**src/rtl/wb_write_queue.sv**
```systemverilog
// Writeback queue: funnels mem and ALU results into the single register-file
// write port and forwards queued values to the decode stage.
//
// Ports:
//   clk, rst                  clock, synchronous active-high reset
//   mem_valid/mem_reg/mem_data load result in
//   alu_valid/alu_reg/alu_data ALU result in
//   in_ready                  both producers may present this cycle
//   WriteReg/DstReg/DstData   register-file write port (head entry)
//   SrcReg1/SrcReg2           decode-stage read register IDs
//   Hit1/Hit2, FwdData1/2     youngest queued value for each read ID
module wb_write_queue #(
    parameter int DEPTH = 4
) (
    input  logic        clk,
    input  logic        rst,
    input  logic        mem_valid,
    input  logic [3:0]  mem_reg,
    input  logic [15:0] mem_data,
    input  logic        alu_valid,
    input  logic [3:0]  alu_reg,
    input  logic [15:0] alu_data,
    output logic        in_ready,
    output logic        WriteReg,
    output logic [3:0]  DstReg,
    output logic [15:0] DstData,
    input  logic [3:0]  SrcReg1,
    input  logic [3:0]  SrcReg2,
    output logic        Hit1,
    output logic        Hit2,
    output logic [15:0] FwdData1,
    output logic [15:0] FwdData2
);

    localparam int PW = $clog2(DEPTH);
    localparam int CW = PW + 1;

    typedef struct packed {
        logic [3:0]  r;
        logic [15:0] d;
    } ent_t;

    ent_t          ent [DEPTH];
    logic [PW-1:0] rptr;
    logic [PW-1:0] wptr;
    logic [CW-1:0] count;

    logic          pop;
    logic          mem_en;
    logic          alu_en;
    logic [CW-1:0] n_enq;
    logic [PW-1:0] alu_pos;

    // Room for two means both producers can always be taken together.
    assign in_ready = (count <= CW'(DEPTH - 2));
    assign pop      = (count != '0);

    // Writes to r0 are accepted but dropped.
    assign mem_en  = in_ready && mem_valid && (mem_reg != 4'h0);
    assign alu_en  = in_ready && alu_valid && (alu_reg != 4'h0);
    assign n_enq   = CW'(mem_en) + CW'(alu_en);
    // mem is the older of a same-cycle pair, so alu lands behind it.
    assign alu_pos = mem_en ? wptr + PW'(1) : wptr;

    always_ff @(posedge clk) begin
        if (rst) begin
            rptr  <= '0;
            wptr  <= '0;
            count <= '0;
        end else begin
            wptr  <= wptr + PW'(n_enq);
            rptr  <= rptr + PW'(pop);
            count <= count + n_enq - CW'(pop);
        end
    end

    // Storage is never cleared; count gates every view of it.
    always_ff @(posedge clk) begin
        if (!rst) begin
            if (mem_en) begin
                ent[wptr] <= '{r: mem_reg, d: mem_data};
            end
            if (alu_en) begin
                ent[alu_pos] <= '{r: alu_reg, d: alu_data};
            end
        end
    end

    assign WriteReg = pop;
    assign DstReg   = pop ? ent[rptr].r : 4'h0;
    assign DstData  = pop ? ent[rptr].d : 16'h0;

    // Walk oldest to youngest so the last match is the youngest one.
    always_comb begin
        logic [PW-1:0] idx;
        Hit1     = 1'b0;
        Hit2     = 1'b0;
        FwdData1 = 16'h0;
        FwdData2 = 16'h0;
        idx      = '0;
        for (int i = 0; i < DEPTH; i++) begin
            idx = rptr + PW'(i);
            if (CW'(i) < count) begin
                if (SrcReg1 != 4'h0 && ent[idx].r == SrcReg1) begin
                    Hit1     = 1'b1;
                    FwdData1 = ent[idx].d;
                end
                if (SrcReg2 != 4'h0 && ent[idx].r == SrcReg2) begin
                    Hit2     = 1'b1;
                    FwdData2 = ent[idx].d;
                end
            end
        end
    end

endmodule

```
**config.mk**
```make
export PLATFORM = ihp-sg13g2
export DESIGN_NAME = wb_write_queue
export DESIGN_NICKNAME = d
export VERILOG_FILES = /design/src/rtl/wb_write_queue.sv
export SDC_FILE = /design/constraint.sdc
export NUM_CORES = 1
export LEC_CHECK = 0
export BUFFER_PORTS_ARGS = -buffer_cell sg13g2_buf_2
export CAP_MARGIN = 40
export CELL_PAD_IN_SITES_DETAIL_PLACEMENT = 1
export CELL_PAD_IN_SITES_GLOBAL_PLACEMENT = 2
export CORE_AREA = 20 20 208 211
export DETAILED_ROUTE_END_ITERATION = 10
export DIE_AREA = 0 0 228 231
export GPL_TIMING_DRIVEN = 0
export PLACE_DENSITY = 0.9
export SYNTH_ARGS = -nofsm -noshare
export SYNTH_HDL_FRONTEND = slang
export SYNTH_SLANG_ARGS = --single-unit
```
**constraint.sdc**
```tcl
create_clock -name clk -period 4.6 [get_ports clk]
set_clock_uncertainty 0.2 [all_clocks]
set_input_delay 0.23 -clock clk [delete_from_list [all_inputs] [get_ports clk]]
set_output_delay 0.23 -clock clk [all_outputs]
set_load 0.03 [all_outputs]
```
==> results of run 1 <==
==> synth_stat cells (25+ instances only) <==
cell type  instances  area (sq um)
a21o_1            38           483
a21oi_1           54           490
a221oi_1          32           464
a22oi_1           80           868
and2_1            30           272
buf_1             44           319
buf_2             53           481
dfrbpq_1          87          4260
inv_1             84           457
mux2_1            50           907
mux4_1            32          1220
nand2_1          143          1040
nand3_1           45           408
o21ai_1          149          1350
xnor2_1           25           363
==> layer usage <==
metal | routed length (microns) | vias up
Metal1 | - | 4437
Metal2 | 23400 | 4291
Metal3 | 21100 | 378
Metal4 | 3150 | 0
Metal5 | 0 | -
==> through the flow <==
step | area (sq um) | utilization | worst slack [ns] | power, uW
after detailed placement | 16700 | 0.481 | 0.932 | 3410
after global placement | 16100 | 0.464 | 2.40 | 3270
final | 18500 | 0.532 | 0.583 | 4250
after floorplan | 15200 | - | 2.66 | 2810
after CTS | 18500 | 0.532 | 0.587 | 4230
after global routing | 18500 | 0.532 | 0.364 | 4470
==> final timing paths <==
path | slack (ns) | start | endpoint
min reg2reg | 0.15 | ent[1][1] | ent[1][1]
max | 0.58 | rptr[0] | FwdData1[14]
min | 0.03 | rst | count[1]
max reg2reg | 1.22 | rptr[0] | rptr[1]
==> kinds of logic (layout without fill, tap and decap cells) <==
logic type | count (synthesis) | in the layout
other | 1 | 87
flip-flops | 87 | 87
AO/OA/AOI/OAI | 356 | 356
XOR/XNOR | 30 | 30
multiplexers | 82 | 82
buffers and inverters | 197 | 465
AND/OR/NAND/NOR | 291 | 291
==> registers in the layout (all words and copies together), names as in the netlist <==
name / flops
count: 3
ent: 80
rptr: 2
wptr: 2
==> cell type report <==
cell class	count	area, sq um
Timing Repair Buffer	242	2480
Buffer	113	1170
Sequential cell	87	4260
Tie cell	87	631
Clock buffer	17	749
Multi-Input combinational cell	759	8710
Inverter	84	457
Clock inverter	9	49.0
Fill cell	2487	16300
==> power by group through the flow <==
stage	Clock (uW)	Combinational, uW	Sequential (uW)
global placement	0	1570	1700
detailed placement	0	1680	1720
floorplan	0	1200	1610
CTS	782	1730	1720
global route	808	1900	1760
finish	776	1750	1730
==> results.md, run 1 <==
* Status: complete, but fails checks
* Failing checks: max-fanout violations
* Worst-Skew Late Latency at 0.30 ns
* Num rows at 49
* Sw Share at 0.351
* Tapcells at 0
* Detailed placer's ending HPWL at about 39000 microns
* Minimum clock period at ~4 ns
* CTS clk-pin slew, worst paths at about 0.030 ns
* H-tree levels at 4
* Slowest CP cell: buf_1
* Die height at 231 microns
* Vias in the first global route at approximately 9500
* Hold_buf cts at 60
* Worst-case reg-to-reg path depth at 16
* RSZ-0062 raised after global routing: false
* Via Count at between 9000 and 10000
* Clock network fraction of total power at 0.183
* Hold Path Class: primary input to register
* Switching power at between 1000 and 1500 uW
* Min Hold Slack at around 0.035 ns
* Fin crit share at 0.873
* IO Count at between 100 and 150
* Critical path peak fanout at 8
* CP top delay family: buffers and inverters
* Hold Path Cell Cnt at 2
* Die footprint at 52700 sq um
* TritonCTS Buffers at 17
* Postcts setup bufs at 0
* Root Driver: buf_8
* Share of layout cells above drive strength 1 at 0.139
* Worst setup EP type: output pin
* Core area at between 30000 and 40000 sq um
* Post-synthesis mux area share at 0.146
* Diodes inserted at 0
* DRT Pass-1 Iters at 4
* Metal4 GRT Util at 0.00746
* Grt ovf at 0
* Vias per cell at 6.51
* Initial core utilization at 0.420
* GPL Wtd Cong at between 0.5 and 0.6
* Largest family of logic cells by synthesized area: compound AO/OA/AOI/OAI gates
* Seq pwr share at 0.406
* Max cap viols at 0
* Initial antenna violation count at 0
* Synth Flop Type: dfrbpq_1
* TNS Setup at 0 ns
* Distinct cells, synth at 33
* Cell Int Power at approximately 2800 uW
* Max IR drop VDD at approximately 9.3 mV
* Max-fanout violation count at 1
* Placed cell count at approximately 1300
* Setup violators final at 0
* Most frequent cell on the critical path: buf_1
* Sequential share of the synthesized area at 0.292
* Startpoint types: register
* Post-route antenna net violation count at 0
* Max-slew violations at 0
* Synthesis-stage register bit count at slightly below 90
* Port Buffers at 98
* GR Layer Usage Metal3 at 0.186
* Per-cell routed wire length at around 34 microns
* Netlist Area Pre-Place at roughly 15000 sq um
* Critical path depth at 16
* Leak Pwr at 0.984 uW
* Tot GR Track Use at 0.118
* Clk sinks at between 80 and 90
* Hold Vio Cnt, Final at 0
* PwrDens at ~230 nW/um^2
* # resized after CTS at 0
* Global-route wire length before repair at slightly below 70000 microns
* 1st-iter DRT viols at around 610
* Fin nets at around 1400
* Synthesis-to-layout area growth at 26.7%
* Data arrival, critical path at 3.59 ns
* Drt total wl at around 48000 microns
* Avg Cell Area, Syn at between 10 and 15 sq um
* Chip width at ~230 microns
* Clock Path Buffers at 2
* Largest net degree at the start of global routing at 17
* Commonest non-fill, non-tap cells in the layout: buf_2, o21ai_1, nand2_1
* GRT busiest layer: Metal2
* Fmax at roughly 250 MHz
* Commonest non-fill, non-tap cell in the layout: buf_2
* Crit path buf inv count at 14
* Max_slew headroom at 0.828
* Cells after Synth at ~1000
* Crit path required time at ~4.2 ns
* Synth warnings at 1
* Critical Path, Cell by Cell: buf_8 > buf_8 > buf_1 > buf_16 > buf_1 > buf_8 > buf_1 > buf_2 > buf_1 > buf_2 > buf_1 > buf_2 > buf_1 > o21ai_1 > a221oi_1 > buf_2
* TritonCTS clock tree: done
* Worst-margin pin slew at about 0.43 ns
* Final Non-Filler Cells at around 1400
* XOR/XNOR Fraction of Synth Area at 0.0298
* Crit path largest cell delay at around 0.34 ns
* Combinational power share at 0.411
* DRC viols at 0
* Simple-gate share of the synthesized area at 0.168
* Setup CP Type: register to output pin
* Compound-Gate Fraction of Synth Area at 0.253
* Metal2 Usage GRT at 0.288
Note: power is estimated with default switching activity, not from simulation.
==> run 2, diff against run 1 <==
==> config.mk (replaced) <==
export PLATFORM = ihp-sg13g2
export DESIGN_NAME = wb_write_queue
export DESIGN_NICKNAME = d
export VERILOG_FILES = /design/src/rtl/wb_write_queue.sv
export SDC_FILE = /design/constraint.sdc
export NUM_CORES = 1
export LEC_CHECK = 0
export BUFFER_PORTS_ARGS = -buffer_cell sg13g2_buf_2
export CAP_MARGIN = 40
export CORE_AREA = 20 20 202 205
export DETAILED_ROUTE_END_ITERATION = 10
export DIE_AREA = 0 0 222 225
export GPL_TIMING_DRIVEN = 0
export PLACE_DENSITY = 0.65
export SYNTH_ARGS = -nofsm -noshare
export SYNTH_HDL_FRONTEND = slang
export SYNTH_SLANG_ARGS = --single-unit
==> run 2 against run 1 <==
  * The flow still finishes with violations (max-fanout violations)
  * Clock-buffer cell count did not move
  * Non-clock buffer count did not move
  * Combinational power fell by 3%
  * Worst hold slack got worse by 0.024 ns
  * Highest routed layer is now Metal5
  * Clock power barely moved
  * Largest cell class unchanged
  * Global-route usage fell by 0.31 points
==> results.md, run 2 (same netlist as run 1, synthesis figures left out) <==
* Initial antenna violation count at 0 (unchanged)
* Grt ovf at 0 (unchanged)
* Max-fanout violation count at 1 (unchanged)
* Leak Pwr at 1.01 uW (+2.7%)
* Final Cell Area at 18500 sq um (unchanged)
* Clock Path Buffers at 2 (unchanged)
* Root Driver: buf_8
* Drt total wl at 43300 microns (-9.2%)
* Core area at 32900 sq um (-5.3%)
* Slowest CP cell: buf_1
* Most flops, register: ent
* Fin nets at 1443 (unchanged)
* Failing checks: max-fanout violations
* Commonest non-fill, non-tap cells in the layout: buf_2, o21ai_1, nand2_1
* Vias per cell at 6.43 (-1.3%)
* Share of layout cells above drive strength 1 at 0.139 (unchanged)
* Setup ws final at 0.698 ns (+0.115 ns)
* Largest net degree at the start of global routing at 17 (unchanged)
* 1st-iter DRT viols at 706 (+16%)
* DRC viols at 0 (unchanged)
* TritonCTS Buffers at 17 (unchanged)
* Critical Path, Cell by Cell: buf_8 > buf_8 > buf_1 > buf_16 > buf_1 > buf_8 > buf_1 > buf_2 > buf_1 > buf_2 > buf_1 > buf_2 > buf_1 > o21ai_1 > a221oi_1 > buf_2
* Sw Share at 0.341 (-0.0106)
* Hold Vio Cnt, Final at 0 (unchanged)
* RSZ-0062 raised after global routing: false
* Synthesis-to-layout area growth at 26.7% (unchanged)
* CP top delay family: buffers and inverters
* Most frequent cell on the critical path: buf_1
* Clk sinks at 87 (unchanged)
* Die height at 225 microns (-2.6%)
* Data arrival, critical path at 3.47 ns (-0.12 ns)
* Worst-Skew Late Latency at 0.30 ns (about the same)
* Max cap viols at 0 (unchanged)
* Startpoint types: register
* PwrDens at 226 nW/um^2 (-1.6%)
* Status: complete, but fails checks
* Fin crit share at 0.848 (-0.0251)
* Seq pwr share at 0.410 (+0.004)
* Fmax at 256 MHz (+3.0%)
* Max_slew headroom at 0.818 (-0.00925)
* Combinational power share at 0.406 (-0.005)
* Commonest non-fill, non-tap cell in the layout: buf_2
* Cell Int Power at 2750 uW (about the same)
* Max FFs per register at 80 (unchanged)
* Initial core utilization at 0.444 (+0.0235)
* Fin util at 0.562 (+0.0298)
* Num rows at 48 (-2.0%)
* Worst-margin pin slew at 0.456 ns (+0.0232 ns)
* Crit path largest cell delay at 0.32 ns (-0.02 ns)
* Switching power at 1430 uW (-4.5%)
* Max IR drop VDD at 6.93 mV (-26%)
* Tot GR Track Use at 0.114 (-0.00313)
* Port Buffers at 98 (unchanged)
* Global-route wire length before repair at 63900 microns (-7.9%)
* Clock network fraction of total power at 0.185 (+0.002)
* Critical path peak fanout at 8 (unchanged)
* DRT Pass-1 Iters at 5 (+1)
* # resized after CTS at 0 (unchanged)
* Hold Path Class: primary input to register
* Vias in the first global route at 9075 (-4.6%)
* Setup CP Type: register to output pin
* CTS clk-pin slew, worst paths at 0.03 ns (about the same)
* Crit path required time at 4.17 ns (about the same)
* IO Count at 108 (unchanged)
* Per-cell routed wire length at 31.0 microns (-9.2%)
* Crit path buf inv count at 14 (unchanged)
* Setup violators final at 0 (unchanged)
* Pre-CTS setup slack at 0.982 ns (+0.0499 ns)
* TritonCTS clock tree: done
* Via Count at 8991 (-1.3%)
* GPL Wtd Cong at 0.496 (-1.4%)
* Placed Area at 16700 sq um (unchanged)
* Post-route antenna net violation count at 0 (unchanged)
* Min Hold Slack at 0.0110 ns (-0.0236 ns)
* TNS Setup at 0 ns (unchanged)
* Chip width at 222 microns (-2.6%)
* Max-slew violations at 0 (unchanged)
* Minimum clock period at 3.90 ns (-0.115 ns)
* H-tree levels at 4 (unchanged)
* Top flop regs: ent: 80 flops, count: 3 flops
* Die footprint at 50000 sq um (-5.2%)
* Diodes inserted at 0 (unchanged)
* Detailed placer's ending HPWL at 36600 microns (-7.2%)
* Worst setup EP type: output pin
* Tapcells at 0 (unchanged)
## run 2: cell counts in the layout (fill, tap and decap cells not counted)
No cell type changed its count.
## run 2: worst paths after layout
check,startpoint,end,slack (ns),cells after the start
setup / recovery,rptr[0],FwdData1[14],0.70,16
hold / removal,rst,count[1],0.01,2
setup reg to reg,rptr[0],rptr[1],1.35,16
hold reg to reg,ent[1][18],ent[1][18],0.14,2
## run 2: area by class of cell
| cell class | count | area [sq um] |
|---|---|---|
| Sequential cell | 87 | 4260 |
| Clock buffer | 17 | 749 |
| Tie cell | 87 | 631 |
| Fill cell | 1871 | 14400 |
| Inverter | 84 | 457 |
| Buffer | 113 | 1170 |
| Clock inverter | 9 | 49.0 |
| Timing Repair Buffer | 242 | 2480 |
| Multi-Input combinational cell | 759 | 8710 |
## run 2: through the flow
step | total power [uW] | cells
4_1_cts | 4170 | 1398
3_3_place_gp | 3240 | 1228
5_1_grt | 4410 | 1398
6_report | 4180 | 1398
2_1_floorplan | 2810 | 1130
3_5_place_dp | 3360 | 1312
## run 2: power by group through the flow
stage	combinational [uW]	sequential, uW	clock (uW)
2_1_floorplan	1200	1610	0
3_3_place_gp	1540	1700	0
3_5_place_dp	1640	1720	0
4_1_cts	1680	1710	782
5_1_grt	1850	1750	812
6_report	1700	1710	773
## run 2: timing repair
item,4_1_cts,5_1_grt
setup buffers,0,0
hold buffers,60,0
endpoints found under the hold margin,80,0
setup endpoints to repair,0,0
## run 2: routing by layer
metal	wire, microns	global-route usage	vias to the layer above
Metal5	35	0	-
Metal4	4190	0.0134	8
Metal3	19200	0.181	464
Metal2	19900	0.274	4086
Metal1	-	-	4433
==> run 3, diff against run 2 <==
==> config.mk (replaced) <==
export PLATFORM = ihp-sg13g2
export DESIGN_NAME = wb_write_queue
export DESIGN_NICKNAME = d
export VERILOG_FILES = /design/src/rtl/wb_write_queue.sv
export SDC_FILE = /design/constraint.sdc
export NUM_CORES = 1
export LEC_CHECK = 0
export ABC_AREA = 1
export BUFFER_PORTS_ARGS = -buffer_cell sg13g2_buf_2
export CAP_MARGIN = 40
export CORE_AREA = 20 20 205 208
export DETAILED_ROUTE_END_ITERATION = 10
export DIE_AREA = 0 0 225 228
export GPL_TIMING_DRIVEN = 0
export PLACE_DENSITY = 0.68
export SYNTH_ARGS = -nofsm -noshare
export SYNTH_HDL_FRONTEND = slang
export SYNTH_SLANG_ARGS = --single-unit
==> constraint.sdc (replaced) <==
create_clock -name clk -period 3.4 [get_ports clk]
set_clock_uncertainty 0.2 [all_clocks]
set_input_delay 0.17 -clock clk [delete_from_list [all_inputs] [get_ports clk]]
set_output_delay 0.17 -clock clk [all_outputs]
set_load 0.03 [all_outputs]
==> run 3 against run 2 <==
  * Wire length grew 4.6%
  * Critical endpoint is now FwdData2[13]
  * Clock power up 35%
  * Global-route usage increased by 0.15 points
  * Largest cell class unchanged
  * Total power rose by 64%
  * Cell count rose by 26%
  * Synthesized cell count grew 34%
  * The run still ends with max-fanout violations unresolved
==> results.md, run 3 <==
* Status: complete, but fails checks
* Failing checks: max-fanout violations
* GPL Wtd Cong at 0.529 (+6.6%)
* Fillcell total at 2085 (+11%)
* Multi-input logic area at 8990 sq um (+3.2%)
* Vias in the first global route at 9682 (+6.7%)
* Num rows at 49 (+2.1%)
* Share of layout cells above drive strength 1 at 0.133 (-0.00574)
* RSZ-0062 raised after global routing: false
* Tot GR Track Use at 0.116 (+0.00148)
* Fin crit share at 0.882
* Postcts setup bufs at 0 (unchanged)
* Reg2Reg Capture Point: ent[0][2]
* Worst-Skew Late Latency at 0.29 ns (about the same)
* Min-Delay Endpoint: ent[1][7]
* Max IR drop VDD at 15.6 mV (+130%)
* Synth top area cells: dfrbpq_1, nand2_1, o21ai_1, nor2_1, a21oi_1
* Synthesis-stage register bit count at 87 (unchanged)
* Netlist Area Pre-Place at 15200 sq um (+4.2%)
* Critical path peak fanout at 8 (unchanged)
* Largest net degree at the start of global routing at 17 (unchanged)
* Setup violators final at 0 (unchanged)
* Setup CP Type: register to output pin
* Port Buffers at 106 (+8.2%)
* Per-cell routed wire length at 25.7 microns (-17%)
* Distinct cells, synth at 28 (-15%)
* Most flops, register: ent
* TritonCTS clock tree: done
* Fmax at ~330 MHz
* Hold Path Class: register to register
* PwrDens at 357 nW/um^2 (+58%)
* Commonest non-fill, non-tap cell in the layout: nand2_1
* Most common cell in the netlist: nand2_1
* Register Area at 4260 sq um (unchanged)
* Synth warnings at 1 (unchanged)
* Sequential share of the synthesized area at 0.280 (-0.0119)
* Reg-to-reg setup timing slack at 1.08 ns (-0.27 ns)
* Crit path required time at 3.03 ns (-1.14 ns)
* Hold Startpoint: ent[1][7]
* Synth Flop Type: dfrbpq_1
* Max-slew violations at 0 (unchanged)
* Yosys top cell by area: dfrbpq_1
* DRT Pass-1 Iters at 5 (unchanged)
* Via Count at 10200 (+14%)
* Max cap viols at 0 (unchanged)
* Hold Vio Cnt, Final at 0 (unchanged)
* Top flop regs: ent: 80 flops, count: 3 flops
* Vias per cell at 5.82 (-9.6%)
* Data arrival, critical path at 2.63 ns (-0.84 ns)
* Clock Path Buffers at 2 (unchanged)
* Worst r2r src: count[2]
* Core area at 34200 sq um (+4.0%)
* Minimum clock period at approximately 3.0 ns
* Startpoint types: register
* Max-fanout violation count at 1 (unchanged)
* Cells after Synth at 1399 (+34%)
* Fin nets at 1804 (+25%)
* CTS clk-pin slew, worst paths at 0.03 ns (about the same)
* Commonest non-fill, non-tap cells in the layout: nand2_1, nor2_1, inv_1, o21ai_1, buf_2
* Root Driver: buf_8
* Post-synth top cells: nand2_1, nor2_1, o21ai_1
* Diodes inserted at 0 (unchanged)
* Hold_buf cts at 61 (+1.7%)
* TNS Setup at 0 ns (unchanged)
* Initial core utilization at 0.445 (+0.00112)
* TritonCTS Buffers at 17 (unchanged)
* Grt ovf at 0 (unchanged)
* Clk sinks at 87 (unchanged)
* Chip width at 225 microns (+1.4%)
* DRC viols at 0 (unchanged)
* Max FFs per register at 80 (unchanged)
* Max_slew headroom at 0.830 (+0.0115)
* Avg Cell Area, Syn at 10.9 sq um (-22%)
* Tapcells at 0 (unchanged)
* Leak Pwr at 1.04 uW (+2.7%)
* Share of Yosys cell area claimed by the top area cell type at 0.280 (-0.0119)
* Post-route antenna net violation count at 0 (unchanged)
* 1st-iter DRT viols at 763 (+8.1%)
* Die footprint at 51300 sq um (+2.7%)
* Initial antenna violation count at 0 (unchanged)
* Hold Path Cell Cnt at 2 (unchanged)
* # resized after CTS at 0 (unchanged)
* Synthesis-to-layout area growth at 26.1%
* Worst-margin pin slew at 0.427 ns (-0.0289 ns)
* Worst-case reg-to-reg path depth at 12 (-4)
* Detailed placer's ending HPWL at 38700 microns (+5.8%)
* H-tree levels at 4 (unchanged)
* Die height at 228 microns (+1.3%)
* Total power draw at 6860 uW (+64%)
* Worst setup EP type: output pin
* Global-route wire length before repair at 67200 microns (+5.1%)
* IO Count at 108 (unchanged)
* Drt total wl at 45300 microns (+4.6%)
## run 3: where the power goes
group / switching [uW] / internal, uW
registers: 203 / 2040
clock network: 327 / 711
logic: 2320 / 1250
## run 3: kinds of logic (layout without fill, tap and decap cells)
family                    Yosys count  after routing  share of synthesized area
AOI/OAI and AO/OA                 288            288                      0.172
DFF                                87             87                      0.280
other                               1             87                   0.000477
xor gates and xnor gates           27             27                     0.0257
and+or+nand+nor                   744            744                      0.393
buffers and inverters             252            526                      0.129
## run 3: how the worst max path moves through the flow
stage / from / depth (start not counted) / slack, ns / end
CTS: rptr[1] / 19 / 0.42 / FwdData2[13]
global placement: rptr[1] / 12 / 1.30 / FwdData2[13]
detailed placement: rptr[1] / 19 / 0.74 / FwdData2[13]
floorplan: rptr[1] / 11 / 1.51 / FwdData2[10]
global route: rptr[1] / 19 / 0.16 / FwdData2[13]
finish: rptr[1] / 19 / 0.40 / FwdData2[13]
## run 3: through the flow
step	util	instances	instance area [sq um]	hold slack [ns]	setup WS, ns
6_report	0.561	1759	19200	0.108	0.401
5_1_grt	0.561	1759	19200	0.124	0.161
4_1_cts	0.561	1759	19200	0.109	0.418
3_5_place_dp	0.508	1672	17400	0.100	0.736
3_3_place_gp	0.491	1591	16800	0.0908	1.30
2_1_floorplan	-	1485	15800	0.0763	1.51
## run 3: final cells by class
class                           count  share of cell area
Buffer                             93              0.0570
Clock inverter                      9             0.00255
Tie cell                           87              0.0329
Multi-Input combinational cell   1059               0.468
Sequential cell                    87               0.222
Inverter                          159              0.0454
Timing Repair Buffer              248               0.133
Clock buffer                       17              0.0390
## run 3: layer usage
layer / wire length (microns) / part of all wire / track usage
Metal4: 4180 / 0.092 / 0.00787
Metal3: 19600 / 0.43 / 0.177
Metal5: 112 / 0.0025 / 0
Metal2: 21400 / 0.47 / 0.293
## run 3: worst max-delay path: stages (launching register included)
cell,delay (ns)
dfrbpq_1,0.22
buf_16,0.09
buf_1,0.14
inv_1,0.07
buf_4,0.10
buf_1,0.16
nand3_1,0.15
nand2_1,0.08
xnor2_1,0.10
nand2_1,0.06
nand2b_1,0.10
buf_4,0.09
buf_1,0.14
inv_2,0.12
buf_4,0.13
buf_1,0.18
a21oi_1,0.10
nand2_1,0.05
nand2_1,0.10
buf_2,0.15
